### src/rtl/heater_thermostat.sv
`default_nettype none
// ============================================================================
// Module   : heater_thermostat
// Brief    : Bang-bang heater control with hysteresis and latched safety faults.
//            Optional macro HEATER_PWM_EN gates the heater drive with a PWM.
// Revision : 1.0 - initial release
// ============================================================================
module heater_thermostat #(
    parameter int HYST         = 2,
    parameter int MAX_TEMP     = 280,
    parameter int MIN_TEMP     = -50,
    parameter int REHEAT_BAND  = 10,
    parameter int RUNAWAY_RISE = 2,
    parameter int RUNAWAY_CYC  = 1_000_000_000,
    parameter int PWM_PERIOD   = 50_000,
    parameter int PWM_DUTY     = 40_000
) (
    input  logic        clk,
    input  logic        rst_n,
    input  logic        enable,
    input  logic [11:0] target,
    input  logic [11:0] temp,
    input  logic        fault_clear,
    output logic        heater_on,
    output logic        at_target,
    output logic [1:0]  fault
);

    typedef enum logic [1:0] {
        S_IDLE  = 2'd0,
        S_HEAT  = 2'd1,
        S_HOLD  = 2'd2,
        S_FAULT = 2'd3
    } state_t;

    localparam logic signed [12:0] c_hyst     = 13'(HYST);
    localparam logic signed [12:0] c_max      = 13'(MAX_TEMP);
    localparam logic signed [12:0] c_min      = 13'(MIN_TEMP);
    localparam logic signed [12:0] c_reheat   = 13'(REHEAT_BAND);
    localparam logic signed [12:0] c_rise     = 13'(RUNAWAY_RISE);
    localparam logic signed [12:0] c_tgt_lim  = 13'(MAX_TEMP - HYST);
    localparam logic [31:0]        c_run_last = 32'(RUNAWAY_CYC - 1);

    localparam logic [1:0] c_code_none    = 2'd0;
    localparam logic [1:0] c_code_open    = 2'd1;
    localparam logic [1:0] c_code_over    = 2'd2;
    localparam logic [1:0] c_code_runaway = 2'd3;

    state_t             r_state;
    state_t             w_state_next;
    logic               r_heater;
    logic               w_heater_next;
    logic               r_at;
    logic               w_at_next;
    logic [1:0]         r_fault;
    logic [1:0]         w_fault_next;
    logic signed [12:0] r_ref;
    logic signed [12:0] w_ref_next;
    logic [31:0]        r_cnt;
    logic [31:0]        w_cnt_next;
    logic               w_arm;

    logic signed [12:0] w_temp;
    logic signed [12:0] w_target;
    logic signed [12:0] w_tgt;
    logic signed [12:0] w_tgt_lo;
    logic signed [12:0] w_tgt_hi;
    logic signed [12:0] w_tgt_reheat;
    logic               w_open;
    logic               w_over;
    logic               w_rise;

    // Sign-extend to 13 bits so target +/- band cannot wrap.
    assign w_temp       = {temp[11], temp};
    assign w_target     = {target[11], target};
    assign w_tgt        = (w_target > c_tgt_lim) ? c_tgt_lim : w_target;
    assign w_tgt_lo     = w_tgt - c_hyst;
    assign w_tgt_hi     = w_tgt + c_hyst;
    assign w_tgt_reheat = w_tgt - c_reheat;
    assign w_open       = (w_temp <= c_min);
    assign w_over       = (w_temp >= c_max);
    assign w_rise       = (w_temp >= (r_ref + c_rise));

    always_comb begin
        w_state_next  = r_state;
        w_fault_next  = r_fault;
        w_ref_next    = r_ref;
        w_cnt_next    = r_cnt;
        w_heater_next = 1'b0;
        w_at_next     = 1'b0;
        w_arm         = 1'b0;

        if (r_state != S_FAULT && w_open) begin
            w_state_next = S_FAULT;
            w_fault_next = c_code_open;
        end else if (r_state != S_FAULT && w_over) begin
            w_state_next = S_FAULT;
            w_fault_next = c_code_over;
        end else begin
            case (r_state)
                S_IDLE: begin
                    if (enable) begin
                        if (w_temp < w_tgt_lo) begin
                            w_state_next = S_HEAT;
                            w_arm        = 1'b1;
                        end else begin
                            w_state_next = S_HOLD;
                        end
                    end
                end
                S_HEAT: begin
                    if (!enable) begin
                        w_state_next = S_IDLE;
                    end else if (w_temp >= w_tgt) begin
                        w_state_next = S_HOLD;
                    end else if (w_rise) begin
                        w_ref_next = w_temp;
                        w_cnt_next = 32'd0;
                    end else if (r_cnt == c_run_last) begin
                        w_state_next = S_FAULT;
                        w_fault_next = c_code_runaway;
                    end else begin
                        w_cnt_next = r_cnt + 32'd1;
                    end
                end
                S_HOLD: begin
                    if (!enable) begin
                        w_state_next = S_IDLE;
                    end else if (w_temp < w_tgt_reheat) begin
                        w_state_next = S_HEAT;
                        w_arm        = 1'b1;
                    end
                end
                S_FAULT: begin
                    // A clear only succeeds once no live condition remains.
                    if (fault_clear) begin
                        if (w_open) begin
                            w_fault_next = c_code_open;
                        end else if (w_over) begin
                            w_fault_next = c_code_over;
                        end else begin
                            w_state_next = S_IDLE;
                            w_fault_next = c_code_none;
                        end
                    end
                end
                default: begin
                    w_state_next = S_IDLE;
                end
            endcase
        end

        if (w_arm) begin
            w_ref_next = w_temp;
            w_cnt_next = 32'd0;
        end

        case (w_state_next)
            S_HEAT: w_heater_next = 1'b1;
            S_HOLD: begin
                if (w_temp < w_tgt_lo) begin
                    w_heater_next = 1'b1;
                end else if (w_temp >= w_tgt) begin
                    w_heater_next = 1'b0;
                end else begin
                    w_heater_next = r_heater;
                end
                w_at_next = (w_temp >= w_tgt_lo) && (w_temp <= w_tgt_hi);
            end
            default: begin
                w_heater_next = 1'b0;
                w_at_next     = 1'b0;
            end
        endcase
    end

    always_ff @(posedge clk) begin
        if (!rst_n) begin
            r_state  <= S_IDLE;
            r_heater <= 1'b0;
            r_at     <= 1'b0;
            r_fault  <= c_code_none;
            r_ref    <= '0;
            r_cnt    <= '0;
        end else begin
            r_state  <= w_state_next;
            r_heater <= w_heater_next;
            r_at     <= w_at_next;
            r_fault  <= w_fault_next;
            r_ref    <= w_ref_next;
            r_cnt    <= w_cnt_next;
        end
    end

    assign at_target = r_at;
    assign fault     = r_fault;

`ifdef HEATER_PWM_EN
    localparam int          c_pwm_w    = (PWM_PERIOD > 1) ? $clog2(PWM_PERIOD) : 1;
    localparam logic [c_pwm_w-1:0] c_pwm_last = c_pwm_w'(PWM_PERIOD - 1);
    localparam logic [c_pwm_w:0]   c_pwm_duty = (c_pwm_w + 1)'(PWM_DUTY);

    logic [c_pwm_w-1:0] r_pwm_cnt;
    logic [c_pwm_w-1:0] w_pwm_cnt_next;
    logic               r_pwm_on;

    assign w_pwm_cnt_next = (r_pwm_cnt == c_pwm_last) ? '0 : r_pwm_cnt + 1'b1;

    // The gate is evaluated on the counter's next value so the drive stays a single flop.
    always_ff @(posedge clk) begin
        if (!rst_n) begin
            r_pwm_cnt <= '0;
            r_pwm_on  <= 1'b0;
        end else begin
            r_pwm_cnt <= w_pwm_cnt_next;
            r_pwm_on  <= w_heater_next && ({1'b0, w_pwm_cnt_next} < c_pwm_duty);
        end
    end

    assign heater_on = r_pwm_on;
`else
    assign heater_on = r_heater;
`endif

endmodule
`default_nettype wire
### config.mk
export PLATFORM = asap7
export DESIGN_NAME = heater_thermostat
export DESIGN_NICKNAME = d
export VERILOG_FILES = /design/src/rtl/heater_thermostat.sv
export SDC_FILE = /design/constraint.sdc
export NUM_CORES = 1
export LEC_CHECK = 0
export ABC_AREA = 1
export BUFFER_PORTS_ARGS = -buffer_cell BUFx2_ASAP7_75t_R
export CORE_AREA = 1.2 1.2 12.5 18.2
export CORNER = WC
export DETAILED_ROUTE_END_ITERATION = 6
export DIE_AREA = 0 0 13.7 19.4
export PLACE_DENSITY = 0.66
export SLEW_MARGIN = 10
export SYNTH_ARGS = -nofsm -noshare
export SYNTH_HDL_FRONTEND = slang
export SYNTH_SLANG_ARGS = --single-unit
### constraint.sdc
# times in ps, capacitances in fF
create_clock -name clk -period 990 [get_ports clk]
set_input_delay 49.5 -clock clk [delete_from_list [all_inputs] [get_ports clk]]
set_output_delay 49.5 -clock clk [all_outputs]
set_load 2 [all_outputs]
# Word level (Yosys, flattened, before mapping)
# Index checks and enable logic that the tools add are counted.
op_classes:
  n_addsub: 5
  order_cmp: 9
  n_eq_ne: 22
  n_mux: 44
  n_bitwise: 4
  n_reduce_logical: 16
ops:
  columns: ["op", "count"]
  rows:
  - ["$mux 13", 8]
  - ["$mux 32", 2]
  - ["$mux 2", 21]
  - ["$ge 12x13->1", 3]
  - ["$add 32x1->32 const B", 1]
  - ["$eq 32x30->1 const B", 1]
  - ["$add 13x3->13 const B", 2]
  - ["$lt 12x13->1", 2]
  - ["$reduce_and 6->1", 4]
  - ["$ne 4x4->1 const B", 5]
  - ["$ne 3x3->1 const B", 6]
  - ["$le 12x13->1", 1]
  - ["$sub 13x3->13 const B", 1]
  - ["$sub 13x5->13 const B", 1]
  - ["$ge 12x10->1 const B", 1]
  - ["$gt 12x10->1 const B", 1]
  - ["$le 12x7->1 const B", 1]
  - ["$ne 2x2->1 const B", 5]
  - ["$mux 1", 9]
  - ["$pmux 2 s4", 1]
  - ["$eq 2x2->1 const B", 3]
  - ["$reduce_bool 2->1", 3]
  - ["$eq 2x1->1 const B", 2]
  - ["$not 1->1", 4]
  - ["other kinds (8)", 12]
totals:
  regBits: 51
  input_bits: 28
  out_inout_bits: 4
  wordCells: 107

# Longest topological paths before layout
# Gate-level depths: netlist (run 1).
depth:
  ltp_word: 11
  depth_mapped: 23

# Least setup slack after synthesis (run 1)
# OpenSTA, ideal clock, no wires.
synth_path:
  path_type: "register -> register"
  from: "register r_cnt[1]"
  to: "register r_cnt[27]"
  setup_ps: 28.2
  arrival_ps: 736.7
  slack_ps: 225.0
  stages_incl_launch_ff: 19
  n_path_buf: 0
  period_less_slack_ps: 765.0
  cell_sequence: "DFFHQNx1 -> NOR2x1 -> AND2x2 -> NAND2x1 -> NOR2x1 -> AND2x2 -> NAND2x1 -> NOR2x1 -> AND2x2 -> INVx1 -> NOR2x1 -> AND2x2 -> INVx1 -> NOR2x1 -> NAND2x1 -> NOR3x1 -> XOR2x2 -> AND3x1 -> OA21x2"
synth_via:
  elab_chain_cells: 3
  word_cells_on_any_way: 6
  classes_between: "add/sub: 1; eq/ne: 2; mux: 2; reduce/logical: 1"
synth_lines:
  columns: ["item", "line_no", "text"]
  rows:
  - ["start: declaration", "59", "logic [31:0] r_cnt;"]
  - ["start signal: assignment", "191", "r_cnt <= w_cnt_next;"]
  - ["$add 32x1->32 / $eq 32x30->1 (equally long branches)", "123, 119", null]
  - ["$mux 32 / $ne 2x2->1 (equally long branches)", null, null]
  - ["$mux 32 / $reduce_and 6->1 (equally long branches)", null, null]
# Parallel ways exist; a longest one is shown, timed or not. The select of a mux whose other input is x is not followed.
# A chain may end at the register's enable or synchronous reset.

# Worst setup path after layout (run 1)
# Same ends and word-level chain as after synthesis.

==> results of run 1 <==
kinds of logic (layout without fill, tap and decap cells):
group | Yosys count | after routing | synth area share, %
and+or+nand+nor | 341 | 341 | 38.5
xor gates and xnor gates | 33 | 33 | 5.96
DFF | 50 | 50 | 16.4
AOI/OAI and AO/OA | 217 | 217 | 28.0
adders and majority gates | 4 | 4 | 0.591
buffers and inverters | 173 | 192 | 10.5
registers in the layout, summed over array words and instances (netlist names):
signal     count
at_target      1
fault          2
heater_on      1
r_cnt         32
r_ref         12
r_state        2
worst max-delay path, stage by stage (launching register included):
cell and delay [ps]:
DFFHQNx1 97, NOR2x1 30, AND2x2 42, NAND2x1 33, NOR2x1 34, AND2x2 43, NAND2x1 34, NOR2x1 45
AND2x2 46, INVx1 24, NOR2x1 41, AND2x2 43, INVx1 49, NOR2x1 54, NAND2x1 62, NOR3x1 49
XOR2x2 58, AND3x1 35, OA21x2 31
layout by cell type (no fill, tap or decap), drive strengths merged, types with 3 or more instances in the layout:
master,n
XOR2,31
AOI21,80
AND4,4
NAND3,31
AND2,41
OR5,7
NAND2,91
INV,143
DFFHQN,50
AO21,31
OA21,27
NOR3,3
OR3,18
AOI211,7
OAI21,59
AND3,41
MAJ,4
AOI221,3
OR4,10
AO22,3
NOR2,91
BUF,48
area by class of cell:
cell class	count	area share [%]
clock inverter	3	0.606
inverter	141	6.76
clock buffer	5	0.544
timing repair buffer	43	3.42
multi-input combinational	595	69.3
tap	124	3.86
sequential	50	15.5
metal layers:
| metal | GRT usage, % | wire length (um) |
|---|---|---|
| M4 | 1.48 | 80 |
| M6 | 0 | 0 |
| M5 | 1.58 | 33 |
| M7 | 0 | 0 |
| M2 | 14.7 | 584 |
| M3 | 21.1 | 1090 |
how the worst max path moves through the flow:
stage | from | to | cells after the start
6_report | r_cnt[1]$_SDFFE_PP0P_ | r_cnt[27]$_SDFFE_PP0P_ | 18
5_1_grt | r_cnt[1]$_SDFFE_PP0P_ | r_cnt[27]$_SDFFE_PP0P_ | 18
4_1_cts | r_cnt[1]$_SDFFE_PP0P_ | r_cnt[27]$_SDFFE_PP0P_ | 18
3_5_place_dp | target[6] | r_cnt[23]$_SDFFE_PP0P_ | 20
3_3_place_gp | target[6] | r_cnt[3]$_SDFFE_PP0P_ | 22
2_1_floorplan | r_cnt[1]$_SDFFE_PP0P_ | r_cnt[27]$_SDFFE_PP0P_ | 18
power by group through the flow:
stage | clock [W] | combinational (W) | sequential (W)
floorplan | 0 | 0.0000404 | 0.0000502
global placement | 0 | 0.0000451 | 0.0000507
detailed placement | 0 | 0.0000452 | 0.0000507
CTS | 0.0000281 | 0.0000454 | 0.0000486
global route | 0.0000294 | 0.0000477 | 0.0000487
finish | 0.0000275 | 0.0000452 | 0.0000486
stage by stage:
step                instance area [um^2]   power, W  hold WS, ps  std cells  utilization (%)
floorplan                           88.9  0.0000906         66.2        818                -
global placement                    92.5  0.0000958         95.9        950             49.2
detailed placement                  92.5  0.0000959         96.2        950             49.2
CTS                                 93.7   0.000122        0.237        960             49.8
global route                        93.8   0.000126         17.1        961             49.9
finish                              93.8   0.000121         18.9        961             49.9
==> metrics.cfg, run 1 <==
[floorplan]
initial_core_util_pct = 47.3
dieHeight_um = 19.4
num_rows = 62
boundaryPins = 32
dieArea_um2 = 266
coreArea_um2 = 188
die_w_um = 13.7

[yosys]
synth-seq-cells = 50
synth.top_cells.by_count = INVx1 (135), NAND2x1 (83), NOR2x1 (83), AOI21x1 (80), OAI21x1 (59)
yosysWarnings = 1
syn_area_per_cell_um2 = 0.109
yosysUniqueCellTypes = 40
synth-async-reset-ratio_pct = 0
syn_area_um2 = 88.9
yosys-top-cells-area = DFFHQNx1 (16%), AOI21x1 (11%), NAND2x1 (8.2%), NOR2x1 (8.2%), OAI21x1 (7.7%)
synth_area_leader_cell = DFFHQNx1
ys.flop_type = DFFHQNx1
synth_nets = 846
syn-instance-count = 818
synth_top_area_share_pct = 16.4
yosysMostFrequentCell = INVx1
synth_seq_area_share_pct = 16.4

[timing]
min_period_ps = 872
drv_slew = 0
slew_headroom_pct = 30.5
clock_skew_ps = 9.06
tightestPinTransition_ps = 223
hold_violations = 0
setup_viol = 0
rsz0062_at_grt = no
post-route-period-util_pct = 88.1
fmax_mhz = 1150
setup_ws_ps = 118
fin_tns_setup_ps = 0

[cts]
ctsRootBufferMaster = BUFx4
holdBufCountCts = 2
clk_path_buf_depth = 2
cts_htree_levels = 2
cts_tree = built
insertion_delay_ps = 91
clk_pin_slew_ps = 51
cts_num_sinks = 50
cts_setup_buffers = 0
cts_inserted_buffers = 5
cts_resized = 0

[global_routing]
grt_max_degree = 28
grt_usage_pct = 8.24
first_global_vias = 6218
grt_pass1_wl_um = 2910
gr-total-overflow = 0

[run_status]
outcome = finished clean

[drt]
num_vias = 6427
wl_um = 1780
drtAntennaViolNets = 0
drtPass1Iterations = 3
wire_per_inst_um = 1.86
post-route-drc-count = 0
viasPerCell = 6.69
dr.first_iter.drc_count = 87

[worst_setup_path]
crit_path_start_kind = flip-flop
worstRegToRegCells = 18
reg2reg_to = r_cnt[27]$_SDFFE_PP0P_
rrSetupSlack_ps = 118
crit_type = reg2reg
critPathArrivalTime_ps = 948
cp_max_fo = 7
critical_path_required_ps = 1066
r2r_start = r_cnt[1]$_SDFFE_PP0P_
end_kind = flip-flop

[power]
p_int_w = 0.0000721
clock_power_share_pct = 22.7
swShare_pct = 39.7
p_switching_w = 0.0000481
ir_drop_v = 0.00130
p_comb_share_pct = 37.3
p_leak_nw = 1030
seq_power_share_pct = 40.1
power_per_cell_area_nw_per_um2 = 1290

[cells_and_area]
diodes = 0
ff_latch_area_um2 = 14.6
fill_cells = 1127
drive_gt1_share_pct = 22.8
areaGrowthSynthToFinish_pct = 5.51
nNetsFinal = 864
multiInputGateArea_um2 = 64.9

[placed_design]
port_buffers = 31
dpl.hpwl_um = 1490
gp_congestion = 0.556
post-place-ws_ps = 52.1

[worst_hold_path]
min_path_cells = 4
hold_class = in2reg
min-delay-start = rst_n
hold_path_end = fault[0]$_SDFFE_PN0P_

[flow_run]
cap_violations = 0

Note: power is estimated with default switching activity, not from simulation.
==> inputs of run 2 (changes only) <==
--- a/config.mk
+++ b/config.mk
@@ -11,6 +11,8 @@
 export CORNER = WC
 export DETAILED_ROUTE_END_ITERATION = 6
 export DIE_AREA = 0 0 13.7 19.4
+export GPL_ROUTABILITY_DRIVEN = 0
+export GPL_TIMING_DRIVEN = 0
 export PLACE_DENSITY = 0.66
 export SLEW_MARGIN = 10
 export SYNTH_ARGS = -nofsm -noshare
==> metrics.cfg, run 2 (synthesis results as in run 1) <==
[timing]
hold_violations = 0
post-route-period-util_pct = 86.2
setup_viol = 0
tightestPinTransition_ps = 203
drv_slew = 0
clock_skew_ps = 7.60
rsz0062_at_grt = no
min_period_ps = 853
fin_tns_setup_ps = 0
fmax_mhz = 1170
slew_headroom_pct = 36.7

[global_routing]
first_global_vias = 6377
grt_usage_pct = 8.35
grt_pass1_wl_um = 2950
gr-total-overflow = 0
grt_max_degree = 17

[cts]
clk_pin_slew_ps = 48
ctsRootBufferMaster = BUFx4
cts_resized = 0
cts_tree = built
cts_inserted_buffers = 5
cts_htree_levels = 2
insertion_delay_ps = 89
clk_path_buf_depth = 2
cts_num_sinks = 50

[placed_design]
dpl.hpwl_um = 1510
port_buffers = 20

[floorplan]
num_rows = 62
coreArea_um2 = 188
initial_core_util_pct = 47.3
dieArea_um2 = 266
die_w_um = 13.7
dieHeight_um = 19.4
boundaryPins = 32

[cells_and_area]
drive_gt1_share_pct = 23.6
utilization_pct = 50.5
nNetsFinal = 874
diodes = 0
largest_reg_flops = 32
areaGrowthSynthToFinish_pct = 6.94
fill_cells = 1119
top_register = r_cnt
largest_registers = r_cnt (32), r_ref (12)
layout_common_cells = INVx1 (135), NOR2x1 (83), NAND2x1 (83), AOI21x1 (80), OAI21x1 (59)
final_common_cell = INVx1

[worst_setup_path]
crit_path_start_kind = flip-flop
cp_max_fo = 7
worstRegToRegCells = 18
end_kind = flip-flop
critical_path_required_ps = 1060
critPathArrivalTime_ps = 923
r2r_start = r_cnt[1]$_SDFFE_PP0P_
crit_type = reg2reg
reg2reg_to = r_cnt[27]$_SDFFE_PP0P_
rrSetupSlack_ps = 137
crit_path_end = r_cnt[27]$_SDFFE_PP0P_
setup.worst_path.start = r_cnt[1]$_SDFFE_PP0P_

[worst_hold_path]
hold_class = in2reg

[drt]
num_vias = 6366
post-route-drc-count = 0
drtPass1Iterations = 2
dr.first_iter.drc_count = 69
wire_per_inst_um = 1.84
drtAntennaViolNets = 0
viasPerCell = 6.56
wl_um = 1790

[flow_run]
cap_violations = 0

[power]
p_leak_nw = 1060
ir_drop_v = 0.00105
power_per_cell_area_nw_per_um2 = 1280

[run_status]
outcome = finished clean

run 2: changes by cell type in the layout (fill, tap and decap cells not counted), moves of 2 or more:
cell,delta
BUFx2,-5
BUFx3,+7
BUFx4f,+2
BUFx6f,+6
run 2: cell type report:
cell class | count | area (um^2) | share of cell area, %
Buffer | 32 | 3.02 | 3.18
Tap cell | 124 | 3.62 | 3.80
Multi-Input combinational cell | 595 | 64.9 | 68.3
Timing Repair Buffer | 21 | 1.53 | 1.61
Clock buffer | 6 | 0.627 | 0.660
Sequential cell | 50 | 14.6 | 15.3
Inverter | 141 | 6.33 | 6.66
Clock inverter | 2 | 0.394 | 0.414
run 2: critical path, cell delays in order (launching register included):
cell and delay (ps):
DFFHQNx1 96, NOR2x1 29, AND2x2 41, NAND2x1 31
NOR2x1 33, AND2x2 41, NAND2x1 30, NOR2x1 40
AND2x2 43, INVx1 23, NOR2x1 41, AND2x2 43
INVx1 52, NOR2x1 52, NAND2x1 58, NOR3x1 51
XOR2x2 58, AND3x1 36, OA21x2 31
run 2: worst min-delay path by stage:
stage,slack (ps),cells after the start,end,from
2_1_floorplan,66,2,r_ref[0]$_SDFFE_PN0P_,temp[0]
3_3_place_gp,78,1,fault[0]$_SDFFE_PN0P_,fault[0]$_SDFFE_PN0P_
3_5_place_dp,79,1,fault[0]$_SDFFE_PN0P_,fault[0]$_SDFFE_PN0P_
4_1_cts,1,3,r_ref[1]$_SDFFE_PN0P_,temp[1]
5_1_grt,0.5,3,r_ref[1]$_SDFFE_PN0P_,temp[1]
6_report,4,3,r_ref[1]$_SDFFE_PN0P_,temp[1]
run 2: where the power goes:
group | switching [W] | internal (W)
clock network | 0.0000170 | 0.00000961
logic | 0.0000296 | 0.0000164
registers | 0.000000441 | 0.0000476
run 2: metal layers:
| metal | part of all wire (%) | up-vias | track usage [%] | routed length [um] |
|---|---|---|---|---|
| M7 | 0 | - | 0 | 0 |
| M6 | 0 | 0 | 0 | 0 |
| M5 | 1.6 | 0 | 1.37 | 28 |
| M4 | 3.9 | 24 | 1.20 | 70 |
| M3 | 62 | 169 | 21.9 | 1120 |
| M2 | 32 | 3445 | 14.8 | 575 |
| M1 | - | 2728 | - | - |
run 2: through the flow:
| stage | hold slack, ps | worst slack [ps] | power [W] | instance area [um^2] | std cells |
|---|---|---|---|---|---|
| floorplan | 66.2 | 225 | 0.0000906 | 88.9 | 818 |
| global route | 0.534 | 104 | 0.000126 | 95.0 | 971 |
| global placement | 78.3 | 117 | 0.0000973 | 93.9 | 962 |
| detailed placement | 78.8 | 120 | 0.0000974 | 93.9 | 962 |
| finish | 3.69 | 137 | 0.000122 | 95.0 | 971 |
| CTS | 0.992 | 139 | 0.000122 | 95.0 | 971 |
run 2: repair_timing:
action	in CTS	in global routing
setup endpoints to repair	0	0
setup buffers	0	0
hold buffers	1	0
hold endpoints to repair	1	0
==> inputs of run 3 (changes only) <==
--- a/config.mk
+++ b/config.mk
@@ -6,14 +6,16 @@
 export NUM_CORES = 1
 export LEC_CHECK = 0
 export ABC_AREA = 1
-export BUFFER_PORTS_ARGS = -buffer_cell BUFx2_ASAP7_75t_R
-export CORE_AREA = 1.2 1.2 12.5 18.2
+export CELL_PAD_IN_SITES_DETAIL_PLACEMENT = 1
+export CELL_PAD_IN_SITES_GLOBAL_PLACEMENT = 2
+export CORE_AREA = 1.2 1.2 13.4 19.6
 export CORNER = WC
 export DETAILED_ROUTE_END_ITERATION = 6
-export DIE_AREA = 0 0 13.7 19.4
+export DIE_AREA = 0 0 14.6 20.8
+export DONT_BUFFER_PORTS = 1
 export GPL_ROUTABILITY_DRIVEN = 0
 export GPL_TIMING_DRIVEN = 0
-export PLACE_DENSITY = 0.66
+export PLACE_DENSITY = 0.82
 export SLEW_MARGIN = 10
 export SYNTH_ARGS = -nofsm -noshare
 export SYNTH_HDL_FRONTEND = slang
==> metrics.cfg, run 3 (synthesis results as in run 1) <==
[run_status]
outcome = finished clean

[cells_and_area]
fill_cells = 1558
nNetsFinal = 858
multiInputGateArea_um2 = 64.9
largest_reg_flops = 32
layout_common_cells = INVx1 (135), NOR2x1 (83), NAND2x1 (83), AOI21x1 (80), OAI21x1 (59)
ff_latch_area_um2 = 14.6
final_common_cell = INVx1
top_register = r_cnt
areaGrowthSynthToFinish_pct = 5.94
diodes = 0
drive_gt1_share_pct = 22.1
largest_registers = r_cnt (32), r_ref (12)

[worst_setup_path]
critical_path_required_ps = 1060
cp_slowest_stage_delay_ps = 97
crit_path_start_kind = flip-flop
crit_path_frequent_cell = NOR2x1
path_cells = NOR2x1 -> AND2x2 -> NAND2x1 -> NOR2x1 -> AND2x2 -> NAND2x1 -> NOR2x1 -> AND2x2 -> INVx1 -> NOR2x1 -> AND2x2 -> INVx1 -> NOR2x1 -> NAND2x1 -> NOR3x1 -> XOR2x2 -> AND3x1 -> OA21x2
end_kind = flip-flop
cp_max_fo = 7
worstRegToRegCells = 18
critPathArrivalTime_ps = 930
crit_type = reg2reg
cpMaxStageDelayCell = DFFHQNx1

[floorplan]
dieArea_um2 = 304
dieHeight_um = 20.8
initial_core_util_pct = 40.4
coreArea_um2 = 220
die_w_um = 14.6
num_rows = 67
boundaryPins = 32

[drt]
wire_per_inst_um = 2.15
wl_m2_um = 653
wl_um = 2070
num_vias = 6522
wl_m3_um = 1310
dr.first_iter.drc_count = 64
drtAntennaViolNets = 0
post-route-drc-count = 0
viasPerCell = 6.76
drtPass1Iterations = 5
wl_m4_um = 45

[cts]
cts_resized = 0
cts_tree = built
clk_path_buf_depth = 2
clk_pin_slew_ps = 50
ctsRootBufferMaster = BUFx4
cts_inserted_buffers = 5
cts_num_sinks = 50
insertion_delay_ps = 90
cts_htree_levels = 2

[global_routing]
grt_usage_pct = 8.57
use_m2_pct = 14.2
grt_util_m4_pct = 0.799
busiest_layer = M3
grt_max_degree = 18
use_m3_pct = 23.0
grt_pass1_wl_um = 3350
first_global_vias = 6922
gr-total-overflow = 0

[power]
ir_drop_v = 0.000542
p_leak_nw = 1050
power_per_cell_area_nw_per_um2 = 1280

[flow_run]
cap_violations = 0

[timing]
setup_viol = 0
rsz0062_at_grt = no
tightestPinTransition_ps = 199
fmax_mhz = 1160
min_period_ps = 860
fin_tns_setup_ps = 0
post-route-period-util_pct = 86.8
drv_slew = 0
setup_ws_ps = 130
slew_headroom_pct = 37.8
clock_skew_ps = 6.90
hold_violations = 0

[placed_design]
port_buffers = 0
dpl.hpwl_um = 1750
post-place-ws_ps = 139

[worst_hold_path]
min_path_cells = 3
hold_class = in2reg

-- run 3: final cells by class --
| class | count | area share (%) |
|---|---|---|
| Buffer | 32 | 3.21 |
| Clock buffer | 5 | 0.542 |
| Clock inverter | 3 | 0.527 |
| Inverter | 141 | 6.72 |
| Multi-Input combinational cell | 595 | 69.0 |
| Sequential cell | 50 | 15.5 |
| Tap cell | 134 | 4.15 |
| Timing Repair Buffer | 5 | 0.387 |
-- run 3: critical path: cells and delay by family, from the launching register on --
kind | cells | cell delay, ps
simple gates | 14 | 577
flops | 1 | 97
buf+inv | 2 | 72
xor+xnor | 1 | 58
compound gates | 1 | 32
-- run 3: final timing paths --
check                                            from                      to  slack [ps]
worst min register to register  fault[0]$_SDFFE_PN0P_   fault[0]$_SDFFE_PN0P_          78
worst max register to register  r_cnt[1]$_SDFFE_PP0P_  r_cnt[27]$_SDFFE_PP0P_         130
worst max-delay path            r_cnt[1]$_SDFFE_PP0P_  r_cnt[27]$_SDFFE_PP0P_         130
worst min-delay path                          temp[9]   r_ref[9]$_SDFFE_PN0P_           9
-- run 3: through the flow --
stage / cell area (um^2) / utilization [%] / hold WS (ps) / power (W) / instances
floorplan: 88.9 / - / 66.2 / 0.0000906 / 818
global placement: 92.8 / 42.2 / 67.3 / 0.0000956 / 952
detailed placement: 92.8 / 42.2 / 68.1 / 0.0000962 / 952
CTS: 94.1 / 42.8 / 5.93 / 0.000122 / 965
global route: 94.1 / 42.8 / 5.74 / 0.000125 / 965
finish: 94.1 / 42.8 / 9.46 / 0.000121 / 965
-- run 3: power by group --
part           switching (W)  total [W]  internal (W)
clock              0.0000180  0.0000268    0.00000877
sequential       0.000000409  0.0000481     0.0000476
combinational      0.0000294  0.0000460     0.0000157
-- run 3: what timing repair did --
action,in CTS,in global routing
endpoints found under the hold margin,5,0
hold buffers,5,0
setup buffers,0,0
-- run 3: metal layers --
metal	vias to the layer above	share of wire, %
M3	132	63
M1	2696	-
M5	0	2.8
M2	3654	32
M4	40	2.2
M7	-	0
M6	0	0
